File: src/rtl/fifo_arb_pkg.sv
// fifo_arb_pkg: shared types, constants and the round-robin pick helper
// for the FIFO write arbiter.
package fifo_arb_pkg;
    localparam int DEF_DATA_WIDTH = 8;

    typedef enum logic {IDLE, LOCK} arb_state_t;

    typedef struct packed {
        logic       found;
        logic [4:0] idx;
    } pick_t;

    // Lowest set bit of an already-rotated vector, offset back by ptr; caller reduces mod N.
    function automatic pick_t rr_pick(input logic [15:0] eligible, input logic [3:0] ptr);
        pick_t p;
        p = '0;
        for (int i = 15; i >= 0; i--) begin
            if (eligible[i]) begin
                p.found = 1'b1;
                p.idx   = 5'(i) + 5'(ptr);
            end
        end
        return p;
    endfunction
endpackage

File: src/rtl/rr_priority_pick.sv
// rr_priority_pick: combinational round-robin search -- rotate by ptr,
// priority encode, unrotate back to a requester index.
module rr_priority_pick
    import fifo_arb_pkg::*;
#(
    parameter int N = 4
) (
    input  logic [N-1:0]         i_eligible,
    input  logic [$clog2(N)-1:0] i_ptr,
    output logic                 o_found,
    output logic [$clog2(N)-1:0] o_idx
);
    localparam int IW = $clog2(N);

    logic [15:0] w_rot;
    pick_t       w_pick;

    assign w_rot   = 16'(N'({i_eligible, i_eligible} >> i_ptr));
    assign w_pick  = rr_pick(w_rot, 4'(i_ptr));
    assign o_found = w_pick.found;
    assign o_idx   = IW'((w_pick.idx >= 5'(N)) ? w_pick.idx - 5'(N) : w_pick.idx);
endmodule

File: src/rtl/fifo_wr_arbiter.sv
// fifo_wr_arbiter: round-robin arbiter sharing one FIFO write port among
// NUM_REQ producers, with a burst lock of up to BURST_LEN beats per winner.
module fifo_wr_arbiter
    import fifo_arb_pkg::*;
#(
    parameter int DATA_WIDTH = DEF_DATA_WIDTH,
    parameter int NUM_REQ    = 4,
    parameter int BURST_LEN  = 4
) (
    input  logic                          clk,
    input  logic                          rst,
    input  logic [NUM_REQ-1:0]            i_req_valid,
    input  logic [NUM_REQ*DATA_WIDTH-1:0] i_req_data,
    input  logic [NUM_REQ-1:0]            i_req_mask,
    output logic [NUM_REQ-1:0]            o_req_ready,
    input  logic                          i_full,
    output logic                          o_wr_en,
    output logic [DATA_WIDTH-1:0]         o_data_in,
    output logic [$clog2(NUM_REQ)-1:0]    o_grant_id,
    output logic                          o_busy
);
    localparam int IW = $clog2(NUM_REQ);
    localparam int BW = $clog2(BURST_LEN + 1);

    arb_state_t         r_state, w_state_nxt;
    logic [IW-1:0]      r_owner, r_rr_ptr, w_owner_nxt, w_rr_ptr_nxt, w_ptr, w_pick_idx, w_idx;
    logic [BW-1:0]      r_beat_cnt, w_beat_nxt;
    logic [NUM_REQ-1:0] w_elig;
    logic               w_owner_elig, w_found, w_write;

    function automatic logic [IW-1:0] inc_mod(input logic [IW-1:0] v);
        return (v == IW'(NUM_REQ - 1)) ? '0 : v + 1'b1;
    endfunction

    assign w_elig       = i_req_valid & i_req_mask;
    assign w_owner_elig = (r_state == LOCK) && w_elig[r_owner];
    // A released lock searches from owner+1 in the same cycle, so there is no bubble.
    assign w_ptr        = (r_state == LOCK) ? inc_mod(r_owner) : r_rr_ptr;

    rr_priority_pick #(.N(NUM_REQ)) u_pick (
        .i_eligible (w_elig),
        .i_ptr      (w_ptr),
        .o_found    (w_found),
        .o_idx      (w_pick_idx)
    );

    assign w_idx       = w_owner_elig ? r_owner : w_pick_idx;
    assign w_write     = !rst && !i_full && (w_owner_elig || w_found);
    assign o_wr_en     = w_write;
    assign o_req_ready = w_write ? NUM_REQ'(1) << w_idx : '0;
    assign o_data_in   = w_write ? i_req_data[w_idx*DATA_WIDTH +: DATA_WIDTH] : '0;
    assign o_grant_id  = w_write ? w_idx : '0;
    assign o_busy      = !rst && (r_state == LOCK);

    always_comb begin
        w_state_nxt  = r_state;
        w_owner_nxt  = r_owner;
        w_rr_ptr_nxt = r_rr_ptr;
        w_beat_nxt   = r_beat_cnt;
        if (w_owner_elig) begin
            if (!i_full) begin
                w_beat_nxt = r_beat_cnt + 1'b1;
                if (w_beat_nxt == BW'(BURST_LEN)) begin
                    w_state_nxt  = IDLE;
                    w_rr_ptr_nxt = inc_mod(r_owner);
                end
            end
        end else if (w_write) begin
            if (BURST_LEN == 1) begin
                w_rr_ptr_nxt = inc_mod(w_idx);
            end else begin
                w_state_nxt = LOCK;
                w_owner_nxt = w_idx;
                w_beat_nxt  = BW'(1);
            end
        end else if (r_state == LOCK) begin
            w_state_nxt  = IDLE;
            w_rr_ptr_nxt = inc_mod(r_owner);
        end
    end

    always_ff @(posedge clk) begin
        if (rst) begin
            r_state    <= IDLE;
            r_owner    <= '0;
            r_rr_ptr   <= '0;
            r_beat_cnt <= '0;
        end else begin
            r_state    <= w_state_nxt;
            r_owner    <= w_owner_nxt;
            r_rr_ptr   <= w_rr_ptr_nxt;
            r_beat_cnt <= w_beat_nxt;
        end
    end
endmodule

File: config.mk
export PLATFORM = asap7
export DESIGN_NAME = fifo_wr_arbiter
export DESIGN_NICKNAME = d
export VERILOG_FILES = /design/src/rtl/fifo_arb_pkg.sv /design/src/rtl/rr_priority_pick.sv /design/src/rtl/fifo_wr_arbiter.sv
export SDC_FILE = /design/constraint.sdc
export NUM_CORES = 1
export LEC_CHECK = 0
export ABC_CLOCK_PERIOD_IN_PS = 340
export BUFFER_PORTS_ARGS = -buffer_cell BUFx2_ASAP7_75t_R
export CAP_MARGIN = 20
export CORE_UTILIZATION = 50
export CORNER = BC
export DETAILED_ROUTE_END_ITERATION = 7
export PLACE_DENSITY_LB_ADDON = 0.25
export SYNTH_ARGS = -nofsm -noshare
export SYNTH_HDL_FRONTEND = slang
export SYNTH_SLANG_ARGS = --single-unit
File: constraint.sdc
# times in ps, capacitances in fF
create_clock -name clk -period 340 [get_ports clk]
set_clock_uncertainty 15 [all_clocks]
set_input_delay 17 -clock clk [delete_from_list [all_inputs] [get_ports clk]]
set_output_delay 17 -clock clk [all_outputs]
set_load 2 [all_outputs]
==> impl_results.md <==
- Status: finished clean
- Setup-failing EPs final: 0
- Worst-path clk slew: between 10 and 15 ps
- Filler cell count: 364
- Synth Instances: 267
- Max Slew Vio Count: 0
- Critical Path RT: 308 ps
- GRT overflow: 0
- First-pass GRT wire length: roughly 1200 um
- Row cnt: 28
- Fin Hold WS: approximately 4.2 ps
- Top_reg_cell synth: DFFHQNx1
- Worst Hold Class: in2reg
- Fin crit share: between 90% and 100%
- Cell Pwr Density: 5870 nW/um^2
- Htree depth: 1
- IO Pins: just under 60
- # DRC: 0
- Slew of the pin with the lowest slew margin: around 110 ps
- Synth area leader: AO31x2
- Vias in the first global route: approximately 2700
- Fmax: 3.01 GHz
- RePlAce Congestion: between 0.5 and 0.6
- Die width: a little under 10 um
- Area growth, synth to finish: 14.0%
- Via count: ~2900
- First-pass DRT Iterations: 4
- Initial core utilization: approximately 52%
- Setup TNS: 0 ps
- CTS tree: built
- Routed wire length per instance: between 2 and 2.5 um
- Nets: ~350
- Insertion delay to the later sink of the worst-skew pair: 28 ps
- Final setup margin: between 7 and 8 ps
- Kind of critical path: reg2out
- ANT nets after route: 0
- Crit. End Element: output port
- Most common cell after layout, fill and taps aside: BUFx2
- Post-synth net total: just over 300
- Die area: between 90 and 100 um^2
- Worst EP arrival: between 300 and 400 ps
- Diode count: 0
- Dpl hpwl: ~560 um
- Syn Area/Cell: approximately 0.12 um^2
- Largest net degree at the start of global routing: 38
- Synth area leaders: AO31x2, AND4x1, AND3x1, AOI221x1, DFFHQNx1
- Fin. Hold Viols: 0
- Maxcap violations: 0
- DIE HEIGHT: 9.87 um
- CORE AREA: approximately 59 um^2
- Worst Setup Start Kind: register
- Synth top area share: between 10% and 20%
- Sink Count: 8
- DRT Wirelength: around 760 um
- Dpl ws: around 33 ps
- CTS Buf Count: 3
- Netlist cell types: 31
- Register area share after synthesis: 7.53%
- PortBufs: 58
- Global-route usage over all layers: a little under a tenth
- Minimum clock period after layout: about 330 ps
- Asr flop ratio synth: 0%
- Post-synthesis register bit count: 8
- Initial DRC count: 43
- Max IR drop VDD: ~1.4 mV
- Unrepaired setup endpoints after global routing: no
- Root Buffer: BUFx2
- Syn Std Cell Area: roughly 31 um^2
- Fraction of layout cells with a size suffix above 1: a little over two fifths
- Leak Pwr: 20.3 nW
- CTS Buffer Depth: 2
- Vias per Instance: approximately 8.0
- Most frequent cells in the layout: BUFx2, AND3x1, AND4x1, INVx1, OR5x1
- CP max FO: 24
- YS warnings: 1
- Max-slew headroom: between 60% and 70%
## cells by family after synthesis
kind of cell	Yosys count	share of synthesized area (%)
buf+inv	60	13.3
compound gates	73	39.9
simple gates	125	38.8
xor+xnor	1	0.517
flops	8	7.53
## state kept, by name (all words and copies together) (netlist names)
signal / cells
r_beat_cnt: 3
r_rr_ptr: 2
r_owner: 2
r_state: 1
## cell usage after synthesis, types with 3 or more instances
master	n
AND2x2	10
BUFx3	8
AO31x2	16
OR5x1	18
AOI221x1	16
OA211x2	3
BUFx6f	5
NAND2x1	8
DFFHQNx1	8
AND3x1	39
AO22x2	9
BUFx2	20
AOI211x1	3
AOI21x1	4
OA21x2	8
OR3x1	7
OAI21x1	5
AND4x1	34
INVx1	26
NOR2x1	3
## cell type report
class	count	area [um^2]	share of cell area, %
multi-input combinational	199	24.6	69.5
timing repair buffer	70	5.37	15.2
sequential	8	2.35	6.64
tap	56	1.63	4.62
inverter	27	1.22	3.47
clock buffer	3	0.219	0.619
## critical path, stage by stage, from the launching register on
cell      delay (ps)
DFFHQNx2          59
INVx4             19
AO211x2           24
AND3x1            38
BUFx6f            29
AND3x1            20
OR5x1             35
AO22x2            20
BUFx2             15
## stage by stage
stage | instance area [um^2] | util [%] | instances | power (mW)
global route | 35.3 | 59.7 | 363 | 0.214
finish | 35.3 | 59.7 | 363 | 0.207
global placement | 35.0 | 59.1 | 358 | 0.182
floorplan | 31.0 | - | 267 | 0.160
detailed placement | 35.0 | 59.1 | 358 | 0.183
CTS | 35.3 | 59.7 | 363 | 0.207
## layer usage
metal / track usage (%) / wire [um] / vias up
M4: 1.57 / 72 / 32
M3: 18.7 / 374 / 200
M6: 0 / 0 / 0
M5: 3.27 / 37 / 0
M2: 20.3 / 273 / 1541
M7: 0 / 0 / -
M1: - / - / 1140
## report_power, final
group          switching (mW)  internal, mW  total (mW)
combinational          0.0792        0.0613       0.140
clock                  0.0126        0.0118      0.0245
sequential            0.00374        0.0388      0.0425
## what timing repair did
action | in CTS | in global routing
setup buffers | 0 | 0
setup endpoints to repair | 0 | 8
hold buffers | 2 | 0
hold endpoints to repair | 4 | 0
gates resized for setup | 0 | 1
## final timing paths
| path | startpoint | to | slack, ps | depth (start not counted) |
|---|---|---|---|---|
| setup reg to reg | r_owner[0] | r_owner[0] | 89 | 7 |
| setup / recovery | r_owner[0] | o_data_in[5] | 7 | 8 |
| hold / removal | i_full | r_beat_cnt[0] | 4 | 3 |
| hold reg to reg | r_rr_ptr[0] | r_rr_ptr[0] | 32 | 3 |
Power figures use the tool's default switching activity.
